`config.mk`:
```
export PLATFORM = asap7
export DESIGN_NAME = pmc_dconf_shifter_flat
export DESIGN_NICKNAME = d
export VERILOG_FILES = /design/src/rtl/pmc_dconf_shifter_if.sv /design/src/rtl/pmc_dconf_shifter.sv /design/src/flat_wrapper.sv
export SDC_FILE = /design/constraint.sdc
export NUM_CORES = 1
export LEC_CHECK = 0
export ABC_AREA = 0
export BUFFER_PORTS_ARGS = -buffer_cell BUFx2_ASAP7_75t_R
export CORE_UTILIZATION = 40
export CORNER = BC
export CTS_CLUSTER_DIAMETER = 40
export CTS_CLUSTER_SIZE = 12
export DETAILED_ROUTE_END_ITERATION = 10
export SLEW_MARGIN = 25
export SYNTH_ARGS = -nofsm -noshare
export SYNTH_HDL_FRONTEND = slang
export SYNTH_SLANG_ARGS = --single-unit
```
`constraint.sdc`:
```
# times in ps, capacitances in fF
create_clock -name clk -period 410 [get_ports clk]
set_input_delay 61.5 -clock clk [delete_from_list [all_inputs] [get_ports clk]]
set_output_delay 61.5 -clock clk [all_outputs]
set_load 1 [all_outputs]
```
`src/rtl/pmc_dconf_shifter_if.sv`:
```
// pmc_digital_conf: 32-bit pixel-matrix digital configuration word.
// res = upper 24 bits, th = lower 8 bits; master = register block.
interface pmc_digital_conf;
    logic [23:0] res;
    logic [7:0]  th;

    modport master (output res, th);
    modport slave  (input  res, th);
endinterface

```
`src/rtl/pmc_dconf_shifter.sv`:
```
// pmc_dconf_shifter: serialises {res, th} MSB-first into the pixel-matrix
// digital-configuration chain, then strobes the chain latch and pulses done.
// Ports:
//   clk, rst_n    system clock, async active-low reset
//   digital_conf  pmc_digital_conf.slave word source (sampled on start)
//   start         single-cycle transfer request (ignored unless idle)
//   busy, done    transfer in progress / one-cycle completion pulse
//   sclk, sdata   chain serial clock (chain samples on rise) and data
//   strobe        chain parallel-load latch, active high
// Optional build macro PMC_DCONF_READBACK_EN adds sdata_in, rb_data and
// rb_mismatch: the chain tail is captured on every sclk rise and compared
// with the transferred word at latch time.
module pmc_dconf_shifter #(
    parameter int CLK_DIV = 4
) (
    input  logic           clk,
    input  logic           rst_n,
    pmc_digital_conf.slave digital_conf,
    input  logic           start,
    output logic           busy,
    output logic           done,
    output logic           sclk,
    output logic           sdata,
    output logic           strobe
`ifdef PMC_DCONF_READBACK_EN
    ,
    input  logic           sdata_in,
    output logic [31:0]    rb_data,
    output logic           rb_mismatch
`endif
);

    localparam int CONF_W = 32;
    localparam logic [7:0] DIV_LAST = 8'(CLK_DIV - 1);
    localparam logic [4:0] BIT_LAST = 5'(CONF_W - 1);

    typedef enum logic [1:0] {IDLE, SHIFT, LATCH, DONE} state_t;

    state_t            state, state_n;
    logic [CONF_W-1:0] shreg, shreg_n;
    logic [4:0]        bit_cnt, bit_n;
    logic [7:0]        div_cnt, div_n;
    logic              busy_n, done_n, sclk_n, strobe_n;
    logic              half_end;

    // The shift register drains to zero after 32 shifts, so its MSB is
    // also the registered data line outside SHIFT.
    assign sdata    = shreg[CONF_W-1];
    assign half_end = (div_cnt == DIV_LAST);

    always_comb begin
        state_n  = state;
        shreg_n  = shreg;
        bit_n    = bit_cnt;
        div_n    = div_cnt;
        busy_n   = busy;
        done_n   = 1'b0;
        sclk_n   = sclk;
        strobe_n = strobe;
        unique case (state)
            IDLE: begin
                if (start) begin
                    state_n = SHIFT;
                    shreg_n = {digital_conf.res, digital_conf.th};
                    bit_n   = 5'd0;
                    div_n   = 8'd0;
                    busy_n  = 1'b1;
                    sclk_n  = 1'b0;
                end
            end
            SHIFT: begin
                div_n = div_cnt + 8'd1;
                if (half_end) begin
                    div_n = 8'd0;
                    if (!sclk) begin
                        sclk_n = 1'b1;
                    end else begin
                        sclk_n  = 1'b0;
                        shreg_n = {shreg[CONF_W-2:0], 1'b0};
                        bit_n   = bit_cnt + 5'd1;
                        if (bit_cnt == BIT_LAST) begin
                            state_n  = LATCH;
                            strobe_n = 1'b1;
                        end
                    end
                end
            end
            LATCH: begin
                div_n = div_cnt + 8'd1;
                if (half_end) begin
                    div_n    = 8'd0;
                    strobe_n = 1'b0;
                    busy_n   = 1'b0;
                    done_n   = 1'b1;
                    state_n  = DONE;
                end
            end
            DONE: begin
                state_n = IDLE;
            end
            default: begin
                state_n = IDLE;
            end
        endcase
    end

    always_ff @(posedge clk or negedge rst_n) begin
        if (!rst_n) begin
            state   <= IDLE;
            shreg   <= '0;
            bit_cnt <= 5'd0;
            div_cnt <= 8'd0;
            busy    <= 1'b0;
            done    <= 1'b0;
            sclk    <= 1'b0;
            strobe  <= 1'b0;
        end else begin
            state   <= state_n;
            shreg   <= shreg_n;
            bit_cnt <= bit_n;
            div_cnt <= div_n;
            busy    <= busy_n;
            done    <= done_n;
            sclk    <= sclk_n;
            strobe  <= strobe_n;
        end
    end

`ifdef PMC_DCONF_READBACK_EN
    logic [CONF_W-1:0] word_q;
    logic              sclk_rise;

    // Capture happens on the same edge that raises sclk, i.e. before the
    // chain itself shifts, so rb_data sees the bit leaving the chain tail.
    assign sclk_rise = (state == SHIFT) && half_end && !sclk;

    always_ff @(posedge clk or negedge rst_n) begin
        if (!rst_n) begin
            word_q      <= '0;
            rb_data     <= '0;
            rb_mismatch <= 1'b0;
        end else begin
            if (state == IDLE && start)
                word_q <= {digital_conf.res, digital_conf.th};
            if (sclk_rise)
                rb_data <= {rb_data[CONF_W-2:0], sdata_in};
            if (state == LATCH && half_end)
                rb_mismatch <= (rb_data != word_q);
        end
    end
`endif

endmodule

```
`src/flat_wrapper.sv`:
```
// flat-port wrapper written by rule: the top's interface ports become plain ports
module pmc_dconf_shifter_flat 
#(
    parameter int CLK_DIV = 4
)
  (clk, rst_n, start, busy, done, sclk, sdata, strobe, digital_conf_res, digital_conf_th);
  pmc_digital_conf digital_conf_i ();
  input  logic clk;
  input  logic rst_n;
  input  logic start;
  output logic busy;
  output logic done;
  output logic sclk;
  output logic sdata;
  output logic strobe;
  input wire logic [$bits(digital_conf_i.res)-1:0] digital_conf_res;
  input wire logic [$bits(digital_conf_i.th)-1:0] digital_conf_th;
  assign digital_conf_i.res = digital_conf_res;
  assign digital_conf_i.th = digital_conf_th;
  pmc_dconf_shifter #(.CLK_DIV(CLK_DIV)) u_core (.clk(clk), .rst_n(rst_n), .digital_conf(digital_conf_i), .start(start), .busy(busy), .done(done), .sclk(sclk), .sdata(sdata), .strobe(strobe));
endmodule
```
==> results of run 1 <==
==> how the worst min path moves through the flow <==
stage / to / slack, ps
final: u_core.shreg[0] / 32
after global routing: u_core.shreg[0] / 30
after CTS: u_core.shreg[0] / 30
after detailed placement: u_core.shreg[18] / 38
after global placement: u_core.shreg[18] / 38
after floorplan: u_core.shreg[18] / 37
==> layout make-up <==
cell class                      count  area [sq um]  area share [%]
Timing Repair Buffer               46          3.51            6.67
Clock buffer                        7         0.919            1.74
Tie cell                           51          2.23            4.24
Inverter                           48          2.11            4.02
Multi-Input combinational cell    213          22.2            42.1
Sequential cell                    51          19.3            36.7
Clock inverter                      1        0.0729           0.138
Tap cell                           78          2.27            4.32
==> stage by stage <==
step	cells	setup slack (ps)	instance area, sq um
after CTS	495	133	52.6
final	495	128	52.6
after global routing	495	118	52.6
after global placement	486	123	51.5
after detailed placement	487	136	51.7
after floorplan	398	212	48.8
==> flip-flops by register name (all words and copies together), names as in the netlist <==
signal and cells:
u_core.strobe 1, u_core.bit_cnt 5, u_core.busy 1, u_core.state 2, u_core.sclk 1, u_core.done 1
u_core.shreg 32, u_core.div_cnt 8
==> layer usage <==
metal,GRT usage (%),share of wire (%)
M3,14.5,50
M6,0,0
M5,1.61,2.3
M2,17.4,38
M4,1.46,9.1
M7,0,0
==> layout by cell type (no fill, tap or decap), types with 5 or more instances in the layout <==
cell type	netlist	layout
DFFASRHQNx1	51	51
TIEHIx1	1	51
INVx1	47	47
AO21x1	40	40
OA21x2	39	39
BUFx2	27	39
OR3x1	38	38
AO221x1	32	32
OAI21x1	8	8
NAND2x1	8	8
AND2x2	6	6
AND3x1	6	6
AOI21x1	6	6
BUFx3	3	6
NOR2x1	5	5
BUFx4	0	5
==> cells by family (layout without fill, tap and decap cells) <==
kind of cell    count (synthesis)  after routing  synth area share (%)
buf+inv                        83            102                  10.9
other cells                     1             51                0.0938
compound gates                131            131                  31.3
simple gates                   81             81                  15.9
flops                          51             51                  41.5
xor+xnor                        1              1                 0.344
==> critical path, delay by kind of cell (launching register included) <==
| family | cells | cell delay, ps |
|---|---|---|
| compound gates | 2 | 79 |
| buf+inv | 2 | 68 |
| simple gates | 1 | 63 |
| flops | 1 | 48 |
==> where the power goes <==
group | leakage [nW] | switching (mW) | internal, mW
Combinational | 20.3 | 0.111 | 0.150
Clock | 0.810 | 0.0615 | 0.0581
Sequential | 6.06 | 0.0534 | 0.293
Total | 27.2 | 0.226 | 0.501
==> summary.md, run 1 <==
| Metric | Value |
|---|---|
| Clock sinks | 51 |
| Flops & latches, synth | 51 |
| Critical path destination | u_core.shreg[29] |
| Port Buffers | 39 |
| Synth warn | 1 |
| Mapped Area | between 40 and 50 sq um |
| Worst r2r dst | u_core.shreg[29] |
| CTS tree | built |
| Worst hold path type | primary input to register |
| Post-synthesis instance total | around 350 |
| Reg2Reg Depth | 5 |
| Slowest cell on crit path | AND2x2 |
| WS Path Type | register to register |
| # resized after CTS | 0 |
| CORE AREA | 113 sq um |
| ANT cells | 0 |
| Post-route ant nets | 0 |
| Detailed placer's ending HPWL | 622 um |
| Synth Flop Type | DFFASRHQNx1 |
| Crit-path cells | INVx2 -> AND2x2 -> AOI21x1 -> BUFx6f -> OA21x2 |
| Ratio of cells with drive above 1 in the final layout | 25.4% |
| Library cells used by synthesis | 28 |
| CTS clk-pin slew, worst paths | about 21 ps |
| Drt first pass iters | 5 |
| GR Overflow Total | 0 |
| Num rows | 39 |
| Slowest stage delay, CP | 63 ps |
| Peak Freq | 3550 MHz |
| Max-cap viol count | 0 |
| Synth area leaders | DFFASRHQNx1, AO221x1, OA21x2, AO21x1, OR3x1 |
| Tmin final | approximately 280 ps |
| Final layout net count | 451 |
| Post-synthesis sequential area ratio | 41.5% |
| Worst hold margin | 31.7 ps |
| Slew Viols, Final | 0 |
| Max_slew headroom | roughly two fifths |
| Most common cell in the netlist | DFFASRHQNx1 |
| Pwr per Cell Area | between 10000 and 15000 nW/um^2 |
| Post-CTS setup buffer count | 0 |
| RSZ-0062 raised after global routing | no |
| # DRC | 0 |
| Cts bufs inserted | 5 |
| Design Power | about 0.73 mW |
| Startpoint Class | register |
| Area grow syn2layout | 12.9% |
| Fillers | around 640 |
| Routability cong. | 0.500 |
| Top fanout value on the critical path | 39 |
| Syn Area/Cell | 0.134 sq um |
| Hold Path Cell Cnt | 2 |
| Peak VDD IR | between 0.003 and 0.004 V |
| Overall routing resource usage | under 10% |
| Req. time, crit path | 442 ps |
| Slew of the pin with the lowest slew margin | 187 ps |
| Post-synth top area share | roughly two fifths |
| Cell taking the most area after synthesis | DFFASRHQNx1 |
| Worst skew pair latency | around 44 ps |
| Die area | approximately 160 sq um |
| Top post-synthesis cells by count | DFFASRHQNx1, INVx1, AO21x1, OA21x2, OR3x1 |
| # setup viols final | 0 |
| Final worst-path cycle share | between 60% and 70% |
| Clock Path Buffers | 2 |
| Drt via density | ~7.2 |
| Initial core utilization | 41.2% |
| Largest net degree at the start of global routing | 52 |
| Via count | 3570 |
| Reg2Reg Launch Point | u_core.state[0] |
| Worst Hold Launch | digital_conf_th[0] |
| Share of flip-flops with an asynchronous set or reset | 100% |
| CP Capture Type | register |
| Post-layout util | 46.5% |
| Hold buffers post-CTS | 0 |
| Crit path from | u_core.state[0] |
| Io pins | 40 |
| First-pass GRT wire length | 1560 um |
| M4 routed WL | about 87 um |
| FF-to-FF setup slack | 128 ps |
| Status | completed |
| Root Buffer | BUFx4 |
| Final Hold Fails | 0 |
| Vias in the first global route | between 3000 and 4000 |
| Worst EP arrival | between 300 and 400 ps |
| M3 wire len | between 400 and 500 um |
| Die Y | between 10 and 15 um |
| Clock Skew | 3.34 ps |
| # H-tree levels | 2 |
| Leakage Power | 27.2 nW |
| Wire length on M2 | 366 um |
| Initial DRC Count | 100 |
| Die W | about 13 um |
| DR WL/cell | 1.93 um |
| Final setup TNS | 0 ps |
| Final WL | approximately 960 um |
Power figures use the tool's default switching activity.
==> run 2: changes to the inputs <==
==> constraint.sdc (replaced) <==
# times in ps, capacitances in fF
create_clock -name clk -period 280 [get_ports clk]
set_input_delay 42 -clock clk [delete_from_list [all_inputs] [get_ports clk]]
set_output_delay 42 -clock clk [all_outputs]
set_load 1 [all_outputs]
==> run 2 against run 1 <==
Sequential share of layout area is 0.11 points lower. Non-clock buffer count grew 3. First-iteration DRC count up 17%. Total power rose by 45%. Die area unchanged. Final cell count rose by 0.61%. Critical path depth did not move. Core utilization grew 0.14 points. Maximum frequency rose by 25%. Design area is 0.30% higher.
==> summary.md, run 2 (synthesis results as in run 1) <==
| Metric | Value |
|---|---|
| Initial DRC Count | 117 (+17%) |
| Worst hold margin | 9.94 ps (-21.7 ps) |
| Die Y | 12.8 um (unchanged) |
| # resized after CTS | 0 (unchanged) |
| Vias in the first global route | 3286 (-0.90%) |
| Worst Hold Launch | digital_conf_th[0] |
| Max_slew headroom | 48.5% (+6.8 points) |
| Final setup TNS | 0 ps (unchanged) |
| Req. time, crit path | 311 ps (-131 ps) |
| Placed Area | 51.9 sq um (+0.51%) |
| Worst EP arrival | 258 ps (-56 ps) |
| Peak VDD IR | 0.00570 V (+59%) |
| Reg2Reg Depth | 5 (unchanged) |
| Biggest register | u_core.shreg |
| Routability cong. | 0.509 (+1.7%) |
| First-pass GRT wire length | 1600 um (+2.6%) |
| Startpoint Class | register |
| Largest registers | u_core.shreg x32, u_core.div_cnt x8, u_core.bit_cnt x5 |
| Area grow syn2layout | 13.2% |
| Largest net degree at the start of global routing | 52 (unchanged) |
| Slew of the pin with the lowest slew margin | 165 ps (-21.7 ps) |
| Cell area after layout | 52.8 sq um (+0.30%) |
| Worst r2r dst | u_core.shreg[4] |
| Post-route ant nets | 0 (unchanged) |
| Final worst-path cycle share | 80.8% (+12 points) |
| Slew Viols, Final | 0 (unchanged) |
| Dpl ws | 57.8 ps (-78.1 ps) |
| Port Buffers | 39 (unchanged) |
| Io pins | 40 (unchanged) |
| Pwr per Cell Area | 20000 nW/um^2 (+45%) |
| Final layout net count | 454 (+0.67%) |
| DR WL/cell | 1.95 um (+0.64%) |
| Design Power | 1.05 mW (+45%) |
| Final setup margin | 53.7 ps (-74.2 ps) |
| Post-CTS setup buffer count | 0 (unchanged) |
| # setup viols final | 0 (unchanged) |
| Num rows | 39 (unchanged) |
| Clock sinks | 51 (unchanged) |
| Overall routing resource usage | 7.36% (+0.18 points) |
| Leakage Power | 27.6 nW (+1.3%) |
| Final WL | 969 um (+1.3%) |
| RSZ-0062 raised after global routing | no |
| Clock Skew | 3.03 ps (-0.308 ps) |
| Final Hold Fails | 0 (unchanged) |
| Via count | 3563 (-0.20%) |
| Top fanout value on the critical path | 38 (-2.6%) |
| Reg2Reg Launch Point | u_core.state[0] |
| Crit path from | u_core.state[0] |
| Worst hold path type | primary input to register |
| Cts bufs inserted | 5 (unchanged) |
| Max-cap viol count | 0 (unchanged) |
| Worst skew pair latency | 44 ps (about the same) |
| Hold buffers post-CTS | 0 (unchanged) |
| Drt via density | 7.15 (-0.80%) |
| CTS clk-pin slew, worst paths | 21 ps (about the same) |
| Commonest cells after routing, fill and taps aside | DFFASRHQNx1, TIEHIx1, INVx1 |
| # H-tree levels | 2 (unchanged) |
| Worst Hold End | u_core.shreg[0] |
| Die area | 164 sq um (unchanged) |
| Hold Path Cell Cnt | 2 (unchanged) |
| ANT cells | 0 (unchanged) |
| CORE AREA | 113 sq um (unchanged) |
| CP Capture Type | register |
| Peak Freq | 4420 MHz (+25%) |
| Clock Path Buffers | 2 (unchanged) |
| Drt first pass iters | 4 (-1) |
| Status | completed |
| GR Overflow Total | 0 (unchanged) |
| CTS tree | built |
| Die W | 12.8 um (unchanged) |
| Ratio of cells with drive above 1 in the final layout | 26.0% (+0.53 points) |
| # DRC | 0 (unchanged) |
| Largest register FFs | 32 (unchanged) |
| Detailed placer's ending HPWL | 629 um (+1.1%) |
| WS Path Type | register to register |
| Tmin final | 226 ps (-55.8 ps) |
| FF-to-FF setup slack | 54 ps (-74 ps) |
| Root Buffer | BUFx4 |
| Initial core utilization | 41.2% (unchanged) |
[run 2: cell count changes in the layout (fill, tap and decap cells not counted), sizes merged]
cell / delta
BUF: +4
INV: -1
[run 2: cell type report]
type,count,area (sq um)
multi-input combinational,213,22.2
tap,78,2.27
sequential,51,19.3
inverter,48,2.11
tie,51,2.23
timing repair buffer,49,3.78
clock buffer,8,0.889
fill,643,60.3
[run 2: stage by stage]
| step | instances | utilization (%) |
|---|---|---|
| finish | 498 | 46.7 |
| global route | 498 | 46.7 |
| CTS | 498 | 46.7 |
| detailed placement | 490 | 45.9 |
| global placement | 490 | 45.9 |
| floorplan | 398 | - |
[run 2: critical path: stages (launching register included)]
cell	delay, ps
DFFASRHQNx1	66
INVx2	38
AND2x2	22
BUFx3	36
AO221x1	29
OA21x2	17
[run 2: worst max-delay path by stage]
stage / depth (start not counted) / to / slack (ps)
2_1_floorplan: 6 / u_core.shreg[22] / 82
3_3_place_gp: 5 / u_core.bit_cnt[4] / 61
3_5_place_dp: 5 / u_core.bit_cnt[4] / 58
4_1_cts: 5 / u_core.bit_cnt[4] / 56
5_1_grt: 5 / u_core.shreg[14] / 44
6_report: 5 / u_core.shreg[4] / 54
[run 2: routing by layer]
metal / wire length (um) / vias up / part of all wire (%) / GRT usage, %
M7: 0 / - / 0 / 0
M6: 0 / 0 / 0 / 0
M5: 26 / 0 / 2.7 / 1.86
M4: 84 / 32 / 8.7 / 1.68
M3: 473 / 216 / 49 / 14.5
M2: 384 / 1984 / 40 / 17.9
M1: - / 1331 / - / -
[run 2: where the power goes]
part	leakage [nW]	internal [mW]	switching, mW
clock network	0.696	0.0763	0.0881
logic	20.8	0.219	0.163
registers	6.06	0.429	0.0781
==> run 3: changes to the inputs <==
--- a/config.mk
+++ b/config.mk
@@ -5,7 +5,7 @@
 export SDC_FILE = /design/constraint.sdc
 export NUM_CORES = 1
 export LEC_CHECK = 0
-export ABC_AREA = 0
+export ABC_AREA = 1
 export BUFFER_PORTS_ARGS = -buffer_cell BUFx2_ASAP7_75t_R
 export CORE_UTILIZATION = 40
 export CORNER = BC
==> constraint.sdc (replaced) <==
# times in ps, capacitances in fF
create_clock -name clk -period 215 [get_ports clk]
set_input_delay 32.25 -clock clk [delete_from_list [all_inputs] [get_ports clk]]
set_output_delay 32.25 -clock clk [all_outputs]
set_load 1 [all_outputs]
==> run 3 against run 2 <==
Global-route usage decreased by 1.7 points. Die area decreased by 9.1%. Highest routed layer unchanged. Clock-buffer cell count is 1 lower. Critical endpoint is now u_core.shreg[25].
==> summary.md, run 3 <==
| Metric | Value |
|---|---|
| Final WL | 666 um (-31%) |
| Worst skew pair latency | 43 ps (-2 ps) |
| Drt via density | 5.82 (-19%) |
| Final setup TNS | 0 ps (unchanged) |
| Final Hold Fails | 0 (unchanged) |
| Die W | 12.2 um (-4.6%) |
| Peak Freq | 4900 MHz (+11%) |
| WS Path Type | register to register |
| Syn Area/Cell | 0.142 sq um (+5.7%) |
| # H-tree levels | 2 (unchanged) |
| Ratio of cells with drive above 1 in the final layout | 18.9% (-7.0 points) |
| Slowest stage delay, CP | 56 ps (-10 ps) |
| Clock Skew | 4.53 ps (+1.50 ps) |
| Library cells used by synthesis | 25 (-11%) |
| Overall routing resource usage | 5.71% (-1.7 points) |
| Post-synthesis sequential area ratio | 46.4% (+5.0 points) |
| Largest net degree at the start of global routing | 37 (-29%) |
| Placed Area | 48.6 sq um (-6.5%) |
| Drt first pass iters | 2 (-2) |
| Die Y | 12.2 um (-4.6%) |
| Pwr per Cell Area | 8790 nW/um^2 (-56%) |
| Top fanout value on the critical path | 33 (-13%) |
| Slew Viols, Final | 0 (unchanged) |
| Biggest register | u_core.shreg |
| Largest registers | u_core.shreg x32, u_core.div_cnt x8, u_core.bit_cnt x5 |
| Global Route M4 Usage | 1.76% (+0.088 points) |
| GR Util M3 | 11.4% (-3.1 points) |
| Final setup margin | 11.0 ps (-42.7 ps) |
| M2 Usage GRT | 12.9% (-5.1 points) |
| Slowest cell on crit path | DFFASRHQNx1 |
| Die area | 149 sq um (-9.1%) |
| Crit-path cells | INVx2 -> NAND2x2 -> NOR2x1 -> NAND3x1 -> AOI21x1 -> BUFx6f -> NAND2x1 -> OAI21x1 |
| Commonest cells after routing, fill and taps aside | DFFASRHQNx1, TIEHIx1, NAND2x1 |
| Worst EP arrival | 242 ps (-16 ps) |
| # setup viols final | 0 (unchanged) |
| GR peak layer | M2 |
| Area grow syn2layout | 18.6% |
| Post-layout util | 48.7% (+2.0 points) |
| Status | completed |
| Final layout net count | 420 (-7.5%) |
| Tmin final | 204 ps (-22.3 ps) |
| Post-synthesis instance total | 294 (-16%) |
| Clock sinks | 51 (unchanged) |
| Cell taking the most area after synthesis | DFFASRHQNx1 |
| Final worst-path cycle share | 94.9% (+14 points) |
| Synth warn | 1 (unchanged) |
| CTS clk-pin slew, worst paths | 33 ps (+12 ps) |
| Routability cong. | 0.498 (-2.0%) |
| GR Overflow Total | 0 (unchanged) |
| Mapped Area | 41.7 sq um (-11%) |
| Vias in the first global route | 2564 (-22%) |
| Peak VDD IR | 0.00320 V (-44%) |
| Clock Path Buffers | 2 (unchanged) |
| First-pass GRT wire length | 1120 um (-30%) |
| Startpoint Class | register |
| CORE AREA | 101 sq um (-10%) |
| # resized after CTS | 0 (unchanged) |
| Num rows | 37 (-5.1%) |
| Port Buffers | 39 (unchanged) |
| Flops & latches, synth | 51 (unchanged) |
| # DRC | 0 (unchanged) |
| Cell area after layout | 49.4 sq um (-6.5%) |
| Io pins | 40 (unchanged) |
| Top post-synthesis cells by count | DFFASRHQNx1, NAND2x1, NOR2x1, OAI21x1, AO21x1 |
| Largest register FFs | 32 (unchanged) |
| Max_slew headroom | 69.8% (+21 points) |
| ANT cells | 0 (unchanged) |
| Via count | 2678 (-25%) |
| Detailed placer's ending HPWL | 500 um (-21%) |
| Post-route ant nets | 0 (unchanged) |
| CTS tree | built |
| Initial core utilization | 41.1% (-0.15 points) |
| Most common cell in the netlist | DFFASRHQNx1 |
| Synth Flop Type | DFFASRHQNx1 |
| Worst hold path type | primary input to async pin |
| Share of flip-flops with an asynchronous set or reset | 100% (unchanged) |
| Cts bufs inserted | 5 (unchanged) |
| Post-synth top area share | 46.4% (+5.0 points) |
| Synth area leaders | DFFASRHQNx1, OAI21x1, NAND2x1, NOR2x1, AO21x1 |
| RSZ-0062 raised after global routing | no |
| Fillers | 548 (-15%) |
| Initial DRC Count | 84 (-28%) |
| Slew of the pin with the lowest slew margin | 96.5 ps (-68.3 ps) |
| Max-cap viol count | 0 (unchanged) |
| DR WL/cell | 1.45 um (-26%) |
| Root Buffer | BUFx2 |
| CP Capture Type | register |
| Req. time, crit path | 253 ps (-58 ps) |
| Leakage Power | 25.6 nW (-7.0%) |
| Dpl ws | 20.6 ps (-37.2 ps) |
==> run 3: logic make-up after synthesis <==
group / share of synthesized area [%]
other cells: 0.105
flops: 46.4
xor+xnor: 1.16
compound gates: 23.2
simple gates: 23.9
buf+inv: 5.29
==> run 3: metal layers <==
| layer | wire [um] | vias to the layer above |
|---|---|---|
| M5 | 25 | 0 |
| M3 | 327 | 86 |
| M6 | 0 | 0 |
| M4 | 34 | 30 |
| M7 | 0 | - |
| M1 | - | 1082 |
| M2 | 278 | 1480 |
==> run 3: timing repair <==
action,in CTS,in global routing
endpoints found under the setup margin,0,0
setup buffers,0,0
hold buffers,1,0
hold endpoints to repair,23,0
==> run 3: area by class of cell <==
| cell class | instances | area, sq um | share of cell area (%) |
|---|---|---|---|
| clock buffer | 7 | 0.671 | 1.36 |
| clock inverter | 1 | 0.0875 | 0.177 |
| inverter | 23 | 1.04 | 2.10 |
| multi-input combinational | 205 | 20.1 | 40.7 |
| sequential | 51 | 19.3 | 39.1 |
| tap | 74 | 2.16 | 4.37 |
| tie | 51 | 2.23 | 4.52 |
| timing repair buffer | 48 | 3.79 | 7.68 |
==> run 3: final timing paths <==
path,slack (ps),depth (start not counted),to,from
worst max-delay path,11,8,u_core.shreg[25],u_core.div_cnt[0]
worst min-delay path,4,2,u_core.div_cnt[3],rst_n
worst max register to register,11,8,u_core.shreg[25],u_core.div_cnt[0]
worst min register to register,38,1,u_core.busy,u_core.busy
max in group asynchronous,154,3,u_core.shreg[22],rst_n
min in group clk,5,3,u_core.state[0],start
==> run 3: stage by stage <==
step / instances / total power, mW / hold WS [ps]
2_1_floorplan: 344 / 0.230 / 15.3
3_3_place_gp: 451 / 0.253 / 37.6
3_5_place_dp: 451 / 0.253 / 38.4
4_1_cts: 460 / 0.439 / 2.50
5_1_grt: 460 / 0.450 / 2.11
6_report: 460 / 0.434 / 4.29
==> run 3: critical path: cells and delay by family, from the launching register on <==
kind                   cells  cell delay (ps)
and+or+nand+nor            4               64
DFF                        1               56
buffers and inverters      2               43
AOI/OAI and AO/OA          2               27
==> run 3: power by group <==
group	switching (mW)	internal [mW]	total [mW]
logic	0.0206	0.0124	0.0331
clock network	0.115	0.0727	0.188
registers	0.000342	0.213	0.213
